Note: the PDK is modified. The flow below ran on IHP SG13G2 with a modified .lib file, in which the cells' delays, pin capacitances and power were randomly rescaled. The results are therefore not those of the original IHP SG13G2. The other PDK files (.lef, .gds, wire RC) are unchanged.

`src/rtl/set_pkg.sv`:
```
// Shared widths, host state encoding and the job descriptor layout for the
// SET host sequencer.
package set_pkg;

    localparam int CENTRAL_W = 24;
    localparam int RADIUS_W  = 12;
    localparam int MODE_W    = 2;
    localparam int CAND_W    = 8;
    localparam int TAG_W     = 4;

    // Host sequencer states: wait for work, start the engine, wait for its
    // result (or the watchdog), then hold the result for downstream.
    typedef enum logic [1:0] {
        IDLE,
        ISSUE,
        WAIT,
        OUT
    } host_state_t;

    // One queued job: operands for the engine plus the tag assigned at push.
    typedef struct packed {
        logic [TAG_W-1:0]     tag;
        logic [MODE_W-1:0]    mode;
        logic [RADIUS_W-1:0]  radius;
        logic [CENTRAL_W-1:0] central;
    } job_t;

    localparam int JOB_W = $bits(job_t);

endpackage

```
`src/rtl/set_job_fifo.sv`:
```
// Job FIFO for the SET host: DEPTH entries of job_t, registered pointers and
// occupancy count, first-word fall-through head.
module set_job_fifo
    import set_pkg::*;
#(
    parameter int DEPTH = 4
) (
    input  logic clk_i,
    input  logic rst_i,
    input  logic push,
    input  logic pop,
    input  job_t wr_data,
    output logic full,
    output logic empty,
    output job_t head
);

    localparam int PTR_W = $clog2(DEPTH);
    localparam int CNT_W = $clog2(DEPTH + 1);

    job_t             mem [DEPTH];
    logic [PTR_W-1:0] wr_ptr;
    logic [PTR_W-1:0] rd_ptr;
    logic [CNT_W-1:0] count;
    logic             do_push;
    logic             do_pop;

    // Full/empty come straight from the registered count, so a pop in the
    // same cycle never opens a slot for a push that cycle.
    assign full    = (count == CNT_W'(DEPTH));
    assign empty   = (count == '0);
    assign do_push = push && !full;
    assign do_pop  = pop && !empty;
    assign head    = mem[rd_ptr];

    // Storage write.
    // NOTE: the data array is deliberately left out of reset; only pointers and
    // count need a known value, and an unreset array maps to plain RAM/flops.
    always_ff @(posedge clk_i) begin
        if (do_push) begin
            mem[wr_ptr] <= wr_data;
        end
    end

    // Pointer and occupancy bookkeeping; pointers wrap naturally at DEPTH.
    // NOTE: sequential state uses non-blocking assignments so every register
    // samples pre-edge values regardless of block ordering.
    always_ff @(posedge clk_i or posedge rst_i) begin
        if (rst_i) begin
            wr_ptr <= '0;
            rd_ptr <= '0;
            count  <= '0;
        end else begin
            if (do_push) begin
                wr_ptr <= wr_ptr + 1'b1;
            end
            if (do_pop) begin
                rd_ptr <= rd_ptr + 1'b1;
            end
            case ({do_push, do_pop})
                2'b10:   count <= count + 1'b1;
                2'b01:   count <= count - 1'b1;
                default: count <= count;
            endcase
        end
    end

endmodule

```
`src/rtl/set_host.sv`:
```
// Host-side sequencer for the SET candidate-counting engine: queues jobs,
// issues them one at a time over en/busy/valid, captures the count with its
// tag, and abandons jobs whose engine never answers.
module set_host
    import set_pkg::*;
#(
    parameter int DEPTH   = 4,
    parameter int TIMEOUT = 32
) (
    input  logic                 clk_i,
    input  logic                 rst_i,
    input  logic                 job_valid_i,
    output logic                 job_ready_o,
    input  logic [CENTRAL_W-1:0] job_central_i,
    input  logic [RADIUS_W-1:0]  job_radius_i,
    input  logic [MODE_W-1:0]    job_mode_i,
    output logic                 en_o,
    output logic [CENTRAL_W-1:0] central_o,
    output logic [RADIUS_W-1:0]  radius_o,
    output logic [MODE_W-1:0]    mode_o,
    input  logic                 busy_i,
    input  logic                 valid_i,
    input  logic [CAND_W-1:0]    candidate_i,
    output logic                 res_valid_o,
    input  logic                 res_ready_i,
    output logic [CAND_W-1:0]    res_candidate_o,
    output logic [TAG_W-1:0]     res_tag_o,
    output logic                 res_err_o,
    output logic                 err_sticky_o
);

    localparam int WD_W = 6;

    host_state_t      state;
    host_state_t      state_nx;
    logic [WD_W-1:0]  wd_cnt;
    logic [TAG_W-1:0] tag_cnt;
    job_t             wr_job;
    job_t             head_job;
    logic             fifo_full;
    logic             fifo_empty;
    logic             push;
    logic             pop;
    logic             take_result;
    logic             take_timeout;

    assign job_ready_o = !fifo_full;
    assign push        = job_valid_i && !fifo_full;
    assign wr_job      = '{tag: tag_cnt, mode: job_mode_i,
                           radius: job_radius_i, central: job_central_i};

    set_job_fifo #(
        .DEPTH (DEPTH)
    ) u_fifo (
        .clk_i   (clk_i),
        .rst_i   (rst_i),
        .push    (push),
        .pop     (pop),
        .wr_data (wr_job),
        .full    (fifo_full),
        .empty   (fifo_empty),
        .head    (head_job)
    );

    // Operands mirror the FIFO head; masked while empty so reset shows zeros
    // instead of stale storage.
    assign central_o = fifo_empty ? '0 : head_job.central;
    assign radius_o  = fifo_empty ? '0 : head_job.radius;
    assign mode_o    = fifo_empty ? '0 : head_job.mode;

    assign en_o        = (state == ISSUE);
    assign res_valid_o = (state == OUT);

    // State register.
    always_ff @(posedge clk_i or posedge rst_i) begin
        if (rst_i) begin
            state <= IDLE;
        end else begin
            state <= state_nx;
        end
    end

    // Next-state logic plus the pop/capture strobes that leave WAIT.
    // NOTE: every signal written here gets a default first, so no path can
    // leave one unassigned and infer a latch.
    always_comb begin
        state_nx     = state;
        pop          = 1'b0;
        take_result  = 1'b0;
        take_timeout = 1'b0;
        unique case (state)
            IDLE: begin
                if (!fifo_empty && !busy_i) begin
                    state_nx = ISSUE;
                end
            end
            ISSUE: begin
                state_nx = WAIT;
            end
            WAIT: begin
                if (valid_i) begin
                    take_result = 1'b1;
                    pop         = 1'b1;
                    state_nx    = OUT;
                end else if (wd_cnt == WD_W'(TIMEOUT - 1)) begin
                    take_timeout = 1'b1;
                    pop          = 1'b1;
                    state_nx     = OUT;
                end
            end
            OUT: begin
                if (res_ready_i) begin
                    state_nx = IDLE;
                end
            end
            default: state_nx = IDLE;
        endcase
    end

    // Watchdog: cleared when the engine is started, counts WAIT cycles.
    always_ff @(posedge clk_i or posedge rst_i) begin
        if (rst_i) begin
            wd_cnt <= '0;
        end else if (state == ISSUE) begin
            wd_cnt <= '0;
        end else if (state == WAIT) begin
            wd_cnt <= wd_cnt + 1'b1;
        end
    end

    // Tag counter: each accepted job takes the current value, then it wraps.
    always_ff @(posedge clk_i or posedge rst_i) begin
        if (rst_i) begin
            tag_cnt <= '0;
        end else if (push) begin
            tag_cnt <= tag_cnt + 1'b1;
        end
    end

    // Result registers: loaded once per job when WAIT exits, held through OUT.
    always_ff @(posedge clk_i or posedge rst_i) begin
        if (rst_i) begin
            res_candidate_o <= '0;
            res_tag_o       <= '0;
            res_err_o       <= 1'b0;
        end else if (take_result) begin
            res_candidate_o <= candidate_i;
            res_tag_o       <= head_job.tag;
            res_err_o       <= 1'b0;
        end else if (take_timeout) begin
            res_candidate_o <= '0;
            res_tag_o       <= head_job.tag;
            res_err_o       <= 1'b1;
        end
    end

    // Sticky error: any timeout, or a result strobe arriving outside WAIT.
    always_ff @(posedge clk_i or posedge rst_i) begin
        if (rst_i) begin
            err_sticky_o <= 1'b0;
        end else if (take_timeout || (valid_i && (state != WAIT))) begin
            err_sticky_o <= 1'b1;
        end
    end

endmodule
```
`config.mk`:
```
export PLATFORM = ihp-sg13g2
export DESIGN_NAME = set_host
export DESIGN_NICKNAME = d
export VERILOG_FILES = /design/src/rtl/set_pkg.sv /design/src/rtl/set_job_fifo.sv /design/src/rtl/set_host.sv
export SDC_FILE = /design/constraint.sdc
export NUM_CORES = 1
export LEC_CHECK = 0
export ABC_AREA = 1
export CAP_MARGIN = 25
export CORE_UTILIZATION = 46
export CTS_CLUSTER_DIAMETER = 60
export DETAILED_ROUTE_END_ITERATION = 12
export DONT_BUFFER_PORTS = 1
export GPL_ROUTABILITY_DRIVEN = 1
export LIB_FILES = /design/modified/sg13g2_stdcell_typ_1p20V_25C.lib
export PLACE_DENSITY = 0.64
export SLEW_MARGIN = 20
export SYNTH_ARGS = -nofsm -noshare
export SYNTH_HDL_FRONTEND = slang
export SYNTH_HIERARCHICAL = 1
export SYNTH_SLANG_ARGS = --single-unit
```
`constraint.sdc`:
```
create_clock -name clk_i -period 2.7 [get_ports clk_i]
set_input_delay 0.405 -clock clk_i [delete_from_list [all_inputs] [get_ports clk_i]]
set_output_delay 0.405 -clock clk_i [all_outputs]
set_load 0.02 [all_outputs]
```
`ihp-sg13g2_excerpts/config.mk`:
```
# Some lines of ihp-sg13g2/config.mk
# The design's config.mk overrides what is set with ?=.
export DONT_USE_CELLS += \
sg13g2_lgcp_1 \
sg13g2_sighold \
sg13g2_slgcp_1 \
sg13g2_dfrbp_2
export IO_PLACER_V ?= Metal2
export IO_PLACER_H ?= Metal3
export MIN_ROUTING_LAYER    ?= Metal2
export MAX_ROUTING_LAYER    ?= Metal5
```
`ihp-sg13g2_excerpts/tech.lef`:
```
# Some lines of ihp-sg13g2/lef/sg13g2_tech.lef
LAYER Metal2
  TYPE ROUTING ;
  DIRECTION VERTICAL ;
  PITCH 0.48 ;
  WIDTH 0.20 ;
END Metal2
LAYER Metal3
  TYPE ROUTING ;
  DIRECTION HORIZONTAL ;
  PITCH 0.42 ;
  WIDTH 0.20 ;
END Metal3
LAYER Metal4
  TYPE ROUTING ;
  DIRECTION VERTICAL ;
  PITCH 0.48 ;
  WIDTH 0.20 ;
END Metal4
LAYER Metal5
  TYPE ROUTING ;
  DIRECTION HORIZONTAL ;
  PITCH 0.42 ;
  WIDTH 0.20 ;
END Metal5
# Some lines of ihp-sg13g2/lef/sg13g2_stdcell.lef
SITE CoreSite
  CLASS CORE ;
  SIZE 0.48 BY 3.78 ;
END CoreSite
```
`ihp-sg13g2_excerpts/setRC.tcl`:
```
# Some lines of ihp-sg13g2/setRC.tcl
# kohm/um and pF/um, for estimates until the routed wires are extracted.
set_layer_rc -layer Metal2 -resistance 2.53519E-03 -capacitance 1.69121E-04
set_layer_rc -layer Metal3 -resistance 1.54329E-03 -capacitance 1.82832E-04
set_layer_rc -layer Metal4 -resistance 6.31424E-04 -capacitance 1.66454E-04
set_layer_rc -layer Metal5 -resistance 6.84051E-04 -capacitance 8.57431E-05
set_wire_rc -signal -resistance 2.07259E-03 -capacitance 1.73072E-04
set_wire_rc -clock -resistance 2.48603E-03 -capacitance 1.44812E-04
```
`ihp-sg13g2_excerpts/modified/cells.lib`:
```
/* Modified .lib (not the original IHP SG13G2 values) */
/* Excerpt of the modified library that the flow read. Cells: for some kinds of gate, the type with
   the most instances after synthesis of run 1. It also covers part of the worst setup path after
   layout of run 1. Delay tables are given for some arcs of that path, cut to the rows and columns
   near its slews and loads. Of an arc's conditions, only those that set its delay on the path are
   kept. Further tables are examples, with their first few index points only. Other cells,
   attributes and tables are omitted. */
/* /design/modified/sg13g2_stdcell_typ_1p20V_25C.lib (modified) */
library (sg13g2_stdcell_typ_1p20V_25C) {
  delay_model : table_lookup;
  capacitive_load_unit (1,pf);
  leakage_power_unit : "1pW";
  time_unit : "1ns";
  voltage_unit : "1V";
  nom_voltage : 1.2;
  power_lut_template (POWER_7x7ds1) {
    variable_1 : input_transition_time;
    variable_2 : total_output_net_capacitance;
  }
  lu_table_template (TIMING_DELAY_7x7ds1) {
    variable_1 : input_net_transition;
    variable_2 : total_output_net_capacitance;
  }
  power_lut_template (passive_POWER_7x1ds1) {
    variable_1 : input_transition_time;
  }
  cell (sg13g2_a21oi_1) {
    area : 9.072;
    cell_leakage_power : 222.085;
    pin (Y) {
      direction : "output";
      function : "!((A1*A2)+B1)";
      timing () {
        related_pin : "A1";
        timing_sense : negative_unate;
        timing_type : combinational;
        cell_rise (TIMING_DELAY_7x7ds1) {
          index_1 ("0.0966, 0.174");
          index_2 ("0.001, 0.0234");
          values ( \
            "0.151834, 0.441329", \
            "0.181279, 0.498365" \
          );
        }
      }
      internal_power () {
        related_pin : "B1";
        rise_power (POWER_7x7ds1) {
          index_1 ("0.0186, 0.0966, 0.174");
          index_2 ("0.001, 0.0234");
          values ( \
            "0.00213864, 0.00256534", \
            "0.00208195, 0.00232801", \
            "0.00222881, 0.00225501" \
          );
        }
      }
    }
    pin (A1) {
      direction : "input";
      capacitance : 0.00334545;
    }
    pin (A2) {
      direction : "input";
      capacitance : 0.00338493;
    }
    pin (B1) {
      direction : "input";
      capacitance : 0.0031949;
    }
  }
  cell (sg13g2_and2_1) {
    area : 9.072;
    cell_leakage_power : 266.963;
    pin (X) {
      direction : "output";
      function : "(A*B)";
      timing () {
        related_pin : "A";
        timing_sense : positive_unate;
        timing_type : combinational;
        cell_rise (TIMING_DELAY_7x7ds1) {
          index_1 ("0.0186, 0.0966");
          index_2 ("0.001, 0.0234");
          values ( \
            "0.078231, 0.159397", \
            "0.116215, 0.198529" \
          );
        }
      }
    }
    pin (A) {
      direction : "input";
      capacitance : 0.00302565;
    }
    pin (B) {
      direction : "input";
      capacitance : 0.00301798;
    }
  }
  cell (sg13g2_buf_2) {
    area : 9.072;
    pin (X) {
      direction : "output";
      function : "A";
      timing () {
        related_pin : "A";
        timing_sense : positive_unate;
        timing_type : combinational;
        cell_rise (TIMING_DELAY_7x7ds1) {
          index_1 ("0.0186, 0.0966");
          index_2 ("0.001, 0.0468, 0.078");
          values ( \
            "0.0644785, 0.145132, 0.195462", \
            "0.107535, 0.189431, 0.239706" \
          );
        }
      }
    }
    pin (A) {
      direction : "input";
      capacitance : 0.00311692;
    }
  }
  cell (sg13g2_buf_8) {
    area : 23.5872;
    cell_leakage_power : 1274.55;
    pin (X) {
      direction : "output";
      function : "A";
    }
    pin (A) {
      direction : "input";
      capacitance : 0.0101933;
    }
  }
  cell (sg13g2_dfrbpq_1) {
    area : 48.9888;
    cell_leakage_power : 765.774;
    pin (Q) {
      direction : "output";
      function : "IQ";
      timing () {
        related_pin : "CLK";
        timing_sense : non_unate;
        timing_type : rising_edge;
        cell_rise (TIMING_DELAY_7x7ds1) {
          index_1 ("0.0186, 0.0966, 0.174");
          index_2 ("0.001, 0.0234");
          values ( \
            "0.215711, 0.305747", \
            "0.267559, 0.358389", \
            "0.302982, 0.393645" \
          );
        }
      }
    }
    pin (CLK) {
      direction : "input";
      capacitance : 0.00324053;
      internal_power () {
        rise_power (passive_POWER_7x1ds1) {
          index_1 ("0.0186, 0.0966");
          values ( \
            "0.00695948, 0.00671611" \
          );
        }
      }
    }
    pin (D) {
      direction : "input";
      capacitance : 0.00166096;
    }
    pin (RESET_B) {
      direction : "input";
      capacitance : 0.00595139;
    }
    ff (IQ,IQN) {
      clear : "RESET_B'";
      clocked_on : "CLK";
      next_state : "D";
    }
  }
  cell (sg13g2_inv_1) {
    area : 5.4432;
    cell_leakage_power : 85.0543;
    pin (Y) {
      direction : "output";
      function : "!(A)";
    }
    pin (A) {
      direction : "input";
      capacitance : 0.00278143;
    }
  }
  cell (sg13g2_inv_2) {
    area : 7.2576;
    pin (Y) {
      direction : "output";
      function : "!(A)";
      timing () {
        related_pin : "A";
        timing_sense : negative_unate;
        timing_type : combinational;
        cell_fall (TIMING_DELAY_7x7ds1) {
          index_1 ("0.0966, 0.174, 0.3294");
          index_2 ("0.001, 0.0468");
          values ( \
            "0.0492741, 0.168839", \
            "0.0618656, 0.217714", \
            "0.0776632, 0.290701" \
          );
        }
      }
    }
    pin (A) {
      direction : "input";
      capacitance : 0.00550463;
    }
  }
  cell (sg13g2_nand2_1) {
    area : 7.2576;
    cell_leakage_power : 165.741;
    pin (Y) {
      direction : "output";
      function : "!(A*B)";
      timing () {
        related_pin : "A";
        timing_sense : negative_unate;
        timing_type : combinational;
        cell_rise (TIMING_DELAY_7x7ds1) {
          index_1 ("0.0186, 0.0966, 0.174");
          index_2 ("0.001, 0.0234");
          values ( \
            "0.0436186, 0.166772", \
            "0.0839148, 0.248665", \
            "0.104024, 0.313551" \
          );
        }
      }
    }
    pin (A) {
      direction : "input";
      capacitance : 0.00363627;
    }
    pin (B) {
      direction : "input";
      capacitance : 0.00375243;
    }
  }
  cell (sg13g2_nor2_1) {
    area : 7.2576;
    cell_leakage_power : 145.945;
    pin (Y) {
      direction : "output";
      function : "!(A+B)";
      internal_power () {
        related_pin : "B";
        rise_power (POWER_7x7ds1) {
          index_1 ("0.0186, 0.0966");
          index_2 ("0.001, 0.0234");
          values ( \
            "0.00126675, 0.00150368", \
            "0.00121944, 0.00136004" \
          );
        }
      }
    }
    pin (A) {
      direction : "input";
      capacitance : 0.00316231;
    }
    pin (B) {
      direction : "input";
      capacitance : 0.00303582;
    }
  }
  cell (sg13g2_nor2b_1) {
    area : 9.072;
    pin (Y) {
      direction : "output";
      function : "!(A+!B_N)";
      timing () {
        related_pin : "B_N";
        timing_sense : positive_unate;
        timing_type : combinational;
        cell_rise (TIMING_DELAY_7x7ds1) {
          index_1 ("0.0966, 0.174");
          index_2 ("0.001, 0.0234");
          values ( \
            "0.136003, 0.305711", \
            "0.163816, 0.333757" \
          );
        }
      }
    }
    pin (A) {
      direction : "input";
      capacitance : 0.00304042;
    }
    pin (B_N) {
      direction : "input";
      capacitance : 0.00235657;
    }
  }
  cell (sg13g2_o21ai_1) {
    area : 9.072;
    cell_leakage_power : 129.173;
    pin (Y) {
      direction : "output";
      function : "!((A1+A2)*B1)";
      timing () {
        related_pin : "B1";
        timing_sense : negative_unate;
        timing_type : combinational;
        when : "(!A1 * A2)";
        cell_rise (TIMING_DELAY_7x7ds1) {
          index_1 ("0.0186, 0.0966");
          index_2 ("0.001, 0.0234");
          values ( \
            "0.0327641, 0.129829", \
            "0.06249, 0.18407" \
          );
        }
        cell_fall (TIMING_DELAY_7x7ds1) {
          index_1 ("0.174, 0.3294");
          index_2 ("0.001, 0.0234, 0.039");
          values ( \
            "0.0779456, 0.248323, 0.335392", \
            "0.0955981, 0.313383, 0.415344" \
          );
        }
      }
    }
    pin (A1) {
      direction : "input";
      capacitance : 0.00394471;
    }
    pin (A2) {
      direction : "input";
      capacitance : 0.0039085;
    }
    pin (B1) {
      direction : "input";
      capacitance : 0.00375527;
    }
  }
  cell (sg13g2_tiehi) {
    area : 7.2576;
    cell_leakage_power : 67.9373;
    pin (L_HI) {
      direction : "output";
      function : "1";
    }
  }
  cell (sg13g2_xnor2_1) {
    area : 14.5152;
    cell_leakage_power : 225.93;
    pin (Y) {
      direction : "output";
      function : "!(A^B)";
      timing () {
        related_pin : "A";
        timing_sense : non_unate;
        timing_type : combinational;
        cell_rise (TIMING_DELAY_7x7ds1) {
          index_1 ("0.0186, 0.0966, 0.174");
          index_2 ("0.001, 0.0234");
          values ( \
            "0.0848579, 0.290807", \
            "0.127823, 0.340989", \
            "0.154514, 0.384333" \
          );
        }
      }
    }
    pin (A) {
      direction : "input";
      capacitance : 0.00562179;
    }
    pin (B) {
      direction : "input";
      capacitance : 0.00508831;
    }
  }
}
```
(results with the modified .lib)
After elaboration in Yosys (flattened, before gate mapping) --
Memory sizes are Yosys's and may differ from the RTL's. Index checks and enable logic that the tools add are counted.
Word-level totals: flip-flop bits (word level) 33, RAM bits 168, input port bits 52, output and inout bits 55, word-level logic and storage cells 69, memories kept 1
Cells by class: add/subtract/negate cells 6, equality and inequality tests 11, muxes and demuxes 26, reductions and logical operators 15
Memories:
- u_fifo.mem | words 4, width 42, read ports 1, clocked after memory_dff 0, write ports 1, line set_job_fifo.sv:21 | job_t mem [DEPTH];
Operators by type and width (number):
- $mux 24 | 1
- $mux 8 | 2
- $mux 12 | 1
- $mux 6 | 2
- $mux 1 | 11
- $mux 2 | 5
- $mux 4 | 2
- $pmux 2 s4 | 1
- $add 6x1->6 const B | 1
- $eq 2x2->1 const B | 3
- $eq 6x5->1 const B | 1
- $pmux 3 s2 | 1
- $reduce_bool 2->1 | 3
- $logic_and 1x1->1 | 5
- $add 2x1->2 const B | 2
- $add 4x1->4 const B | 1
- $eq 2x1->1 const B | 2
- $ne 2x2->1 const B | 2
- $add 3x1->3 const B | 1
- $eq 3x3->1 const B | 1
- $logic_not 1->1 | 3
- $logic_not 3->1 | 1
- $ne 3x3->1 const B | 1
- $reduce_and 3->1 | 1
- 4 further kinds | 4

Logic depth before layout (Yosys ltp) --
Gate-level depths: netlist of run 1.
depth in word-level cells 7, mapped depth 14, depth with buffers taken out 14

Hierarchy --
Netlist of run 1, hierarchy kept.
By module, submodules not included:
- set_job_fifo | instances 1, cells each 923, area an instance 15114.0 µm², sequential area each 8573.0 µm²
- set_host | instances 1, cells each 198, area an instance 2757.9 µm², sequential area each 1273.7 µm²

Worst setup path after synthesis of run 1 --
No wires, ideal clock.
path kind input -> register, start input valid_i, end register u_fifo.count[0], setup time 188 ps, arrival time 1734 ps, required time 2512 ps, path slack 778 ps, stages 11, buffers on the path 0, cells stage by stage nor3_2 inv_1 nor3_2 nor2_2 inv_1 inv_1 nor2_1 inv_1 nor2_1 nor2_1 xnor2_1
On the way: cells in the longest elaborated chain, start to end 5, elaborated cells between the ends (all ways) 7, classes of those cells 2 x eq/ne; 3 x mux; 2 x reduce/logical
Ends and longest elaborated chain:
- start, declared | line set_host.sv:22 | input logic valid_i,
- $mux 1 (*) | line set_host.sv:101 | if (valid_i) begin
- $mux 1 (*) | line set_host.sv:91 | unique case (state)
- net pop | line set_host.sv:43 | logic pop;
- $logic_and 1x1->1 (*) | line set_job_fifo.sv:33 | assign do_pop = pop && !empty;
- $eq 2x1->1 or $eq 2x2->1 (tied branches) | line set_job_fifo.sv:60 | case ({do_push, do_pop})
- $pmux 3 s2 or $reduce_bool 2->1 (tied branches)
- end signal, assigned | line set_job_fifo.sv:61 | 2'b10: count <= count + 1'b1;
- end signal, assigned | line set_job_fifo.sv:62 | 2'b01: count <= count - 1'b1;
- end signal, assigned | line set_job_fifo.sv:63 | default: count <= count;
- end, declared | line set_job_fifo.sv:24 | logic [CNT_W-1:0] count;
The timed path passes the listed nets; every way through them passes the cells marked *. A chain may end at the register's enable or synchronous reset.

Use of the excerpt's cells after synthesis of run 1 --
Cells by type:
- nor2_1 | number 258, area of all instances 1872.5 µm²
- dfrbpq_1 | number 201, area of all instances 9846.7 µm²
- a21oi_1 | number 197, area of all instances 1787.2 µm²
- o21ai_1 | number 128, area of all instances 1161.2 µm²
- inv_1 | number 126, area of all instances 685.8 µm²
- nor2b_1 | number 49, area of all instances 444.5 µm²
- buf_8 | number 31, area of all instances 731.2 µm²
- buf_2 | number 22, area of all instances 199.6 µm²
- nand2_1 | number 15, area of all instances 108.9 µm²
- xnor2_1 | number 3, area of all instances 43.5 µm²
- inv_2 | number 3, area of all instances 21.8 µm²
- and2_1 | number 2, area of all instances 18.1 µm²
- tiehi | number 1, area of all instances 7.3 µm²
- types not in the excerpt (13) | number 85, area of all instances 943.5 µm²
- total | number 1121, area of all instances 17871.8 µm²

Worst setup path after layout of run 1, arc by arc --
With extracted wires. A load is pins plus wire; the timer also models wire resistance, so a delay can differ from the table's value at that load.
Launch: path kind register -> output, launch clock arrival 0.3654 ns
Arc by arc:
- dfrbpq_1 | pins CLK -> Q, transitions rise -> rise, input wire delay 0.0000 ns, input slew 0.0299 ns, fanout 4, load 0.0186 pF, cell delay 0.2939 ns
- inv_2 | pins A -> Y, transitions rise -> fall, input wire delay 0.0002 ns, input slew 0.1147 ns, fanout 8, load 0.0424 pF, cell delay 0.1670 ns
- buf_1 | pins A -> X, transitions fall -> fall, input wire delay 0.0012 ns, input slew 0.1388 ns, fanout 8, load 0.0429 pF, cell delay 0.2265 ns
- buf_1 | pins A -> X, transitions fall -> fall, input wire delay 0.0012 ns, input slew 0.1590 ns, fanout 8, load 0.0359 pF, cell delay 0.2154 ns
- a21oi_1 | pins A1 -> Y, transitions fall -> rise, input wire delay 0.0002 ns, input slew 0.1350 ns, fanout 1, load 0.0061 pF, cell delay 0.2354 ns
- o21ai_1 | pins B1 -> Y, transitions rise -> fall, input wire delay 0.0001 ns, input slew 0.2011 ns, fanout 1, load 0.0061 pF, cell delay 0.1214 ns
- o21ai_1 | pins B1 -> Y, transitions fall -> rise, input wire delay 0.0001 ns, input slew 0.0931 ns, fanout 1, load 0.0054 pF, cell delay 0.0850 ns
- nor2b_1 | pins B_N -> Y, transitions rise -> rise, input wire delay 0.0001 ns, input slew 0.1171 ns, fanout 1, load 0.0041 pF, cell delay 0.1671 ns
- buf_2 | pins A -> X, transitions rise -> rise, input wire delay 0.0000 ns, input slew 0.0924 ns, fanout 1, load 0.0239 pF, cell delay 0.1459 ns
End of the path: arrival time 2.0263 ns, required time 2.2950 ns, path slack 0.2687 ns

(results with the modified .lib)
==> results of run 1 <==
[cell usage after synthesis]
cell,count
a21oi_2,17
nand2_2,2
a21oi_1,197
o21ai_1,128
and3_1,1
nor3_2,7
nand2_1,15
a22oi_1,1
inv_1,126
buf_8,31
dfrbpq_1,201
nor4_1,1
buf_1,21
and2_1,2
xor2_1,2
nor3_1,17
buf_2,22
nor2_1,258
nor2b_1,49
inv_4,3
tiehi,1
xnor2_1,3
and2_2,1
nor2b_2,9
inv_2,3
nor2_2,3
[worst paths after layout]
kind	end	depth (start not counted)	start
min	res_candidate_o[2]$_DFFE_PP0P_	3	candidate_i[2]
min reg2reg	tag_cnt[3]$_DFFE_PP0P_	1	tag_cnt[3]$_DFFE_PP0P_
min in group asynchronous	res_err_o$_DFFE_PP0P_	1	rst_i
max reg2reg	u_fifo/mem[3][6]$_DFFE_PP_	10	u_fifo/count[0]$_DFFE_PP0P_
max in group asynchronous	wd_cnt[1]$_DFFE_PP0P_	2	rst_i
max	central_o[16]	8	u_fifo/rd_ptr[0]$_DFFE_PP0P_
[sequential cells by signal (all words and copies together) (netlist names)]
name,flops
u_fifo/count,3
tag_cnt,4
u_fifo/rd_ptr,2
wd_cnt,6
err_sticky_o,1
res_tag_o,4
state,2
res_candidate_o,8
u_fifo/mem,168
u_fifo/wr_ptr,2
res_err_o,1
[cell type report]
type	count	area (µm²)	share of cell area, %
Sequential cell	201	9850	46.8
Multi-Input combinational cell	713	6200	29.5
Clock buffer	50	1830	8.68
Tie cell	168	1220	5.80
Timing Repair Buffer	145	1160	5.52
Inverter	132	742	3.53
Clock inverter	3	25.4	0.121
[timing repair]
| action | 4_1_cts | 5_1_grt |
|---|---|---|
| resized for setup | 0 | 3 |
| setup buffers | 0 | 0 |
| endpoints found under the setup margin | 0 | 25 |
[per-layer routing]
layer,track usage (%),vias to the layer above,wire length (µm)
Metal1,-,4163,-
Metal2,18.2,3260,16500
Metal3,12.8,36,13900
Metal4,0,0,148
Metal5,0,-,0
[report_power, final]
part,total (µW),switching (µW),internal (µW)
clock network,2490,1080,1410
logic,3520,2450,1060
registers,4300,569,3730
total,10300,4110,6200
[metrics by stage]
step	util [%]	std cells	hold slack (ps)
5_1_grt	55.4	1412	284
3_5_place_dp	50.5	1359	406
6_report	55.4	1412	318
2_1_floorplan	-	1288	378
4_1_cts	55.4	1412	287
3_3_place_gp	50.5	1359	397
[worst reg2reg max path, stage delays in order, from the launching register on]
cell and delay, ps:
dfrbpq_1 370, nor3_2 140, nor2_1 220, nor2b_2 270, inv_4 110, nor2_2 210, buf_8 180, buf_4 140
buf_1 200, nor2_1 100, a21oi_1 170
[logic make-up (layout without fill, tap and decap cells)]
family,Yosys count,count (layout),share of synthesized area (%)
and+or+nand+nor,365,365,16.3
AOI/OAI and AO/OA,343,343,17.9
buffers and inverters,206,330,10.2
DFF,201,201,55.1
xor gates and xnor gates,5,5,0.406
other,1,168,0.0406
==> results.txt, run 1 <==
placed inst area = 19200 µm²
MaxCap Viol Count = 0
Tot GR Track Use = 7.61%
Hold Fails Final Rpt = 0
max-fanout violation count = 0
Max VDD drop = 5.84 mV
Hold-fix buffers, CTS = 0
Synthesis Warnings = 4
Yosys top cell by area = dfrbpq_1
synthesized area = 17900 µm²
number of vias per cell = 5.28
CTS clk-pin slew, worst paths = 30 ps
grt total ovfl = 0
status = finished clean
DRT antenna net count = 0
Clock Path Buffers = 3
synth top area cells = dfrbpq_1 (55%), nor2_1 (10%), a21oi_1 (10%)
Synth cell types = 26
fillers = 2151
Num CTS Buffers = 38
CTS Sinks = 201
TritonCTS clock tree = done
Die Area = 53900 µm²
pre-CTS worst setup slack = 389 ps
RSZ-0062 raised after global routing = no
CTS root buf = buf_8
most frequent cells in the layout = nor2_1 (258), dfrbpq_1 (201), a21oi_1 (197)
CP delay by family, top = buffers and inverters
Tcrit/Tclk final = 90.0%
largest net degree at the start of global routing = 9
leak pwr = 1.49 µW
htree depth = 3
Residual DRC = 0
flop-to-flop setup slack = 360 ps
share of layout cells above drive strength 1 = 9.77%
post-route cell area = 21000 µm²
CORE AREA = 37900 µm²
number of buffers and inverters on the critical path = 4
final setup fails = 0
most common cell after layout, fill and taps aside = nor2_1
detailed placer's ending HPWL = 23600 µm
die height = 232 µm
CP arrival = 2030 ps
initial core utilization = 47.1%
TAP cells = 0
FF+latch count, synth = 201
vias in the first global route = 7967
worst path cell trace = inv_2, buf_1, buf_1, a21oi_1, o21ai_1, o21ai_1, nor2b_1, buf_2
PD cells = 490 nW/µm²
Tmin final = 2430 ps
Worst Tran Pin Value = 408 ps
HP Class = in2reg
DR iter-0 viols = 315
Max stage delay cell, worst path = dfrbpq_1
Setup TNS = 0 ps
Slew HR = 83.7%
gpl congestion = 0.487
via count = 7459
num rows = 51
Slew Viols, Final = 0
Setup CP Type = reg2out
CP max stage delay = 290 ps
Buffers on Ports = 0
post-synthesis sequential area ratio = 55.1%
DR pass1 iterations = 4
crit end category = output port
crit path launch type = register
CP Data Required Time = 2300 ps
ANT cells = 0
area added between synthesis and finish = 17.6%
Synth Instances = 1121
Pwr Total = 10300 µW
die width = 232 µm
layout net count = 1451
antenna violations before repair = 0
Max Freq = 411 MHz
Worst-Skew Late Latency = 370 ps
final WL = 30600 µm
first-pass GRT wire length = 49300 µm
syn avg cell area = 15.9 µm²
worst path setup slack after routing = 269 ps
wire per inst = 21.6 µm
crit-path max FO = 8
Synth top area share = 55.1%
io pins = 107
clock skew = 7.50 ps
No activity file was read; power rests on OpenSTA's default activity.
==> inputs of run 2 (changes only) <==
--- a/config.mk
+++ b/config.mk
@@ -14,2 +14,3 @@
 export GPL_ROUTABILITY_DRIVEN = 1
+export GPL_TIMING_DRIVEN = 0
 export LIB_FILES = /design/modified/sg13g2_stdcell_typ_1p20V_25C.lib
==> constraint.sdc (replaced) <==
create_clock -name clk_i -period 2.7 [get_ports clk_i]
set_input_delay 0.54 -clock clk_i [delete_from_list [all_inputs] [get_ports clk_i]]
set_output_delay 0.54 -clock clk_i [all_outputs]
set_load 0.02 [all_outputs]
(results with the modified .lib)
==> run 2 against run 1 <==
  * Routed wire length increased by 27%
  * Hold slack better by 110 ps
  * Utilization up 2.7 points
  * Global-route usage up 1.9 points
  * Final cell count up 0.99%
==> results.txt, run 2 (synthesis results as in run 1) <==
leak pwr = 1.48 µW (-0.87%)
worst reg2reg startpoint = u_fifo/count[0]$_DFFE_PP0P_
placed inst area = 19600 µm² (+2.4%)
DR iter-0 viols = 365 (+16%)
detailed placer's ending HPWL = 29200 µm (+24%)
Clock Path Buffers = 3 (unchanged)
htree depth = 3 (unchanged)
Hold-fix buffers, CTS = 0 (unchanged)
flop-to-flop setup slack = 210 ps (-150 ps)
Num CTS Buffers = 40 (+5.3%)
CP Launch Point = u_fifo/rd_ptr[0]$_DFFE_PP0P_
gpl congestion = 0.486 (-0.29%)
Largest register FFs = 168 (unchanged)
DRT antenna net count = 0 (unchanged)
share of layout cells above drive strength 1 = 17.7% (+7.9 points)
Pwr Total = 11000 µW (+7.1%)
num rows = 51 (unchanged)
Reg-to-Reg End = u_fifo/mem[2][36]$_DFFE_PP_
TritonCTS clock tree = done
CTS root buf = buf_8
wire per inst = 27.2 µm (+26%)
crit-path max FO = 8 (unchanged)
CP Data Required Time = 2160 ps (-140 ps)
biggest regs = u_fifo/mem (168), res_candidate_o (8), wd_cnt (6)
area added between synthesis and finish = 23.4%
Hold Crit Endpoint = wd_cnt[2]$_DFFE_PP0P_
CORE AREA = 37900 µm² (unchanged)
most common cell after layout, fill and taps aside = nor2_1
vias in the first global route = 8269 (+3.8%)
Hold Worst Slack = 428 ps (+110 ps)
initial core utilization = 47.1% (unchanged)
status = finished clean
final WL = 38800 µm (+27%)
hold depth = 1 (-2)
grt total ovfl = 0 (unchanged)
CTS Sinks = 201 (unchanged)
final core occ = 58.1% (+2.7 points)
via count = 7901 (+5.9%)
Tcrit/Tclk final = 96.5% (+6.4 points)
clock skew = 7.15 ps (-0.351 ps)
most frequent cells in the layout = nor2_1 (257), dfrbpq_1 (201), a21oi_1 (178)
Biggest register = u_fifo/mem
post-route cell area = 22000 µm² (+4.9%)
largest net degree at the start of global routing = 9 (unchanged)
DR pass1 iterations = 4 (unchanged)
Hold Fails Final Rpt = 0 (unchanged)
Residual DRC = 0 (unchanged)
Max VDD drop = 5.83 mV (-0.24%)
layout net count = 1460 (+0.62%)
TAP cells = 0 (unchanged)
number of vias per cell = 5.54 (+4.9%)
io pins = 107 (unchanged)
CTS clk-pin slew, worst paths = 30 ps (about the same)
CP arrival = 2060 ps (+30 ps)
crit end category = output port
r2r worst-path depth = 11 (+1)
HP Start = wd_cnt[2]$_DFFE_PP0P_
MaxCap Viol Count = 0 (unchanged)
fillers = 2051 (-4.6%)
max-fanout violation count = 0 (unchanged)
final setup fails = 0 (unchanged)
Setup CP Type = reg2out
Final Instance Count excl. Fillers = 1426 (+0.99%)
die height = 232 µm (unchanged)
RSZ-0062 raised after global routing = yes
crit path launch type = register
Worst-Skew Late Latency = 370 ps (about the same)
Worst Tran Pin Value = 405 ps (-3.00 ps)
ANT cells = 0 (unchanged)
Slew HR = 83.8% (+0.12 points)
die width = 232 µm (unchanged)
HP Class = reg2reg
Slew Viols, Final = 0 (unchanged)
antenna violations before repair = 0 (unchanged)
first-pass GRT wire length = 58800 µm (+19%)
Max Freq = 384 MHz (-6.7%)
area of the multi-input gates = 6440 µm² (+3.9%)
flip-flop and latch area = 9850 µm² (unchanged)
placed cell count = 1363 (+0.29%)
Tot GR Track Use = 9.54% (+1.9 points)
Buffers on Ports = 0 (unchanged)
Die Area = 53900 µm² (unchanged)
Tmin final = 2600 ps (+174 ps)
PD cells = 501 nW/µm² (+2.1%)
-- run 2: cell count changes in the layout (fill, tap and decap cells not counted), sizes merged --
cell,delta
inv,+3
buf,+11
-- run 2: stage by stage --
step,setup TNS [ps],worst slack [ps]
finish,0,95.0
global route,-76.3,-19.7
CTS,0,8.61
detailed placement,-25560,-380
global placement,0,95.3
floorplan,0,643
-- run 2: layer usage --
layer | global-route usage [%] | vias to the layer above | routed length, µm
Metal5 | 0.0640 | - | 66
Metal1 | - | 4195 | -
Metal4 | 0.0807 | 2 | 884
Metal3 | 15.8 | 143 | 17500
Metal2 | 22.9 | 3561 | 20300
-- run 2: where the power goes --
part | internal (µW) | switching [µW]
clock network | 1430 | 1140
registers | 3730 | 545
logic | 1310 | 2890
-- run 2: worst max-delay path by stage --
stage | slack (ps) | depth (start not counted) | to
floorplan | 640 | 11 | u_fifo/count[0]$_DFFE_PP0P_
global placement | 100 | 4 | radius_o[7]
detailed placement | -380 | 11 | radius_o[7]
CTS | 9 | 9 | central_o[12]
global route | -20 | 10 | radius_o[5]
finish | 100 | 10 | mode_o[1]
-- run 2: what timing repair did --
item | CTS | global route
resized for setup | 65 | 53
gates cloned | 0 | 0
pin swaps | 1 | 1
setup buffers | 2 | 1
endpoints found under the setup margin | 164 | 158
-- run 2: cell type report --
class	count	share of cell area, %
clock inverter	6	0.230
buffer	74	5.00
timing repair buffer	78	3.55
clock buffer	54	8.44
multi-input combinational	713	29.2
tie	168	5.53
sequential	201	44.7
inverter	132	3.36
-- run 2: critical path: stages, from the launching register on --
cell	delay (ps)
dfrbpq_1	240
buf_4	150
inv_1	70
buf_2	120
buf_8	100
buf_2	120
buf_2	180
a21oi_1	210
o21ai_1	110
o21ai_1	120
nor2b_2	290
==> inputs of run 3 (changes only) <==
- PLACE_DENSITY: 0.64 -> unset
- PLACE_DENSITY_LB_ADDON: unset -> 0.1
(results with the modified .lib)
==> run 3 against run 2 <==
  * Maximum frequency up 0.65%
  * First-iteration DRC count up 4.1%
  * Routed wire length rose by 1.6%
  * Worst setup slack improved by 17 ps
  * Die area did not move
  * Final cell count down 0.21%
  * Clock skew is essentially flat
  * Highest routed layer is now Metal4
==> results.txt, run 3 (synthesis results as in run 1) <==
Pwr Total = 11100 µW (+0.45%)
leak pwr = 1.48 µW (about the same)
detailed placer's ending HPWL = 30000 µm (+2.6%)
HP Class = reg2reg
Critical Path End = radius_o[7]
share of layout cells above drive strength 1 = 19.0% (+1.4 points)
TAP cells = 0 (unchanged)
TritonCTS clock tree = done
worst reg2reg startpoint = u_fifo/count[0]$_DFFE_PP0P_
initial core utilization = 47.1% (unchanged)
max-fanout violation count = 0 (unchanged)
CTS root buf = buf_8
number of buffers and inverters on the critical path = 6 (unchanged)
biggest regs = u_fifo/mem (168), res_candidate_o (8), wd_cnt (6)
DR iter-0 viols = 380 (+4.1%)
die width = 232 µm (unchanged)
r2r worst-path depth = 11 (unchanged)
via count = 7953 (+0.66%)
num rows = 51 (unchanged)
worst path setup slack after routing = 112 ps (+16.7 ps)
CTS clk-pin slew, worst paths = 30 ps (about the same)
area added between synthesis and finish = 23.9%
pre-CTS worst setup slack = -308 ps (+71.9 ps)
DRT antenna net count = 0 (unchanged)
clock skew = 6.69 ps (-0.460 ps)
ANT cells = 0 (unchanged)
crit path launch type = register
crit end category = output port
DR pass1 iterations = 4 (unchanged)
CTS Sinks = 201 (unchanged)
Max stage delay cell, worst path = nor2b_2
Tot GR Track Use = 9.68% (+0.14 points)
layout net count = 1460 (unchanged)
Slew Viols, Final = 0 (unchanged)
io pins = 107 (unchanged)
worst path cell trace = buf_4, inv_1, buf_2, buf_4, buf_2, buf_4, a21oi_2, o21ai_1, o21ai_1, nor2b_2
status = finished clean
Max Freq = 386 MHz (+0.65%)
fillers = 2045 (-0.29%)
first-pass GRT wire length = 59400 µm (+1.1%)
PD cells = 501 nW/µm² (about the same)
Buffers on Ports = 0 (unchanged)
Hold Fails Final Rpt = 0 (unchanged)
area of the multi-input gates = 6510 µm² (+1.1%)
CP Launch Point = u_fifo/rd_ptr[0]$_DFFE_PP0P_
CP arrival = 2050 ps (about the same)
largest net degree at the start of global routing = 9 (unchanged)
flip-flop and latch area = 9850 µm² (unchanged)
crit-path max FO = 8 (unchanged)
Num CTS Buffers = 40 (unchanged)
final setup fails = 0 (unchanged)
Critical Path Stages = 10 (unchanged)
Residual DRC = 0 (unchanged)
CORE AREA = 37900 µm² (unchanged)
placed cell count = 1363 (unchanged)
antenna violations before repair = 0 (unchanged)
Biggest register = u_fifo/mem
CP delay by family, top = buffers and inverters
Hold-fix buffers, CTS = 0 (unchanged)
most frequent cells in the layout = nor2_1 (257), dfrbpq_1 (201), tiehi (168)
RSZ-0062 raised after global routing = yes
Hold Worst Slack = 433 ps (+4.87 ps)
wire per inst = 27.7 µm (+1.9%)
Tcrit/Tclk final = 95.9% (-0.62 points)
Reg-to-Reg End = u_fifo/mem[1][15]$_DFFE_PP_
Slew HR = 84.2% (+0.33 points)
final WL = 39400 µm (+1.6%)
most common cell after layout, fill and taps aside = nor2_1
Largest register FFs = 168 (unchanged)
Tmin final = 2590 ps (-16.7 ps)
die height = 232 µm (unchanged)
Worst Tran Pin Value = 397 ps (-8.30 ps)
MaxCap Viol Count = 0 (unchanged)
CP max stage delay = 290 ps (about the same)
Die Area = 53900 µm² (unchanged)
flop-to-flop setup slack = 200 ps (about the same)
Max VDD drop = 12.8 mV (+120%)
Worst-Skew Late Latency = 370 ps (about the same)
number of vias per cell = 5.59 (+0.87%)
htree depth = 3 (unchanged)
Final Instance Count excl. Fillers = 1423 (-0.21%)
Setup CP Type = reg2out
gpl congestion = 0.486 (about the same)
Clock Path Buffers = 3 (unchanged)
grt total ovfl = 0 (unchanged)
vias in the first global route = 8358 (+1.1%)
Most common cell on crit path = buf_4
CP Data Required Time = 2160 ps (about the same)
## run 3: changes by cell type in the layout (fill, tap and decap cells not counted), sizes merged
cell	before	now
buf	206	204
inv	138	137
## run 3: per-stage QoR
step | TNS, ps | area (µm²) | util [%]
finish | 0 | 22100 | 58.4
global route | -147 | 22100 | 58.4
CTS | 0 | 21900 | 57.7
floorplan | 0 | 19100 | -
global placement | -126 | 19100 | 50.3
detailed placement | -26060 | 19600 | 51.7
## run 3: metal layers
metal	global-route usage (%)	wire [µm]	vias up
Metal1	-	-	4184
Metal2	23.6	19600	3587
Metal3	15.8	18000	182
Metal4	0.121	1820	0
Metal5	0	0	-
## run 3: cell type report
cell class	count	area share (%)
sequential	201	44.5
multi-input combinational	713	29.4
clock buffer	52	8.55
tie	168	5.51
buffer	74	5.04
timing repair buffer	78	3.50
inverter	132	3.34
clock inverter	5	0.180
## run 3: worst min path at each step
| stage | from | end | cells after the start |
|---|---|---|---|
| after global routing | candidate_i[6] | res_candidate_o[6]$_DFFE_PP0P_ | 3 |
| after CTS | candidate_i[6] | res_candidate_o[6]$_DFFE_PP0P_ | 3 |
| final | wd_cnt[2]$_DFFE_PP0P_ | wd_cnt[2]$_DFFE_PP0P_ | 1 |
| after global placement | wd_cnt[2]$_DFFE_PP0P_ | wd_cnt[2]$_DFFE_PP0P_ | 1 |
| after detailed placement | wd_cnt[2]$_DFFE_PP0P_ | wd_cnt[2]$_DFFE_PP0P_ | 1 |
| after floorplan | tag_cnt[3]$_DFFE_PP0P_ | tag_cnt[3]$_DFFE_PP0P_ | 1 |
## run 3: worst register-to-register path: cells and delay by family (launching register included)
family,cells,stage delay [ps]
buffers and inverters,6,980
AND/OR/NAND/NOR,4,660
flip-flops,1,370
AO/OA/AOI/OAI,1,260
## run 3: power by group
group / switching [µW] / internal [µW]
registers: 553 / 3730
logic: 2890 / 1310
clock network: 1140 / 1470
## run 3: what timing repair did
action | 4_1_cts | 5_1_grt
setup buffers | 1 | 2
endpoints found under the setup margin | 166 | 167
gates cloned | 0 | 0
gates resized for setup | 89 | 52
pin swaps | 2 | 1
endpoints found under the hold margin | 0 | 0
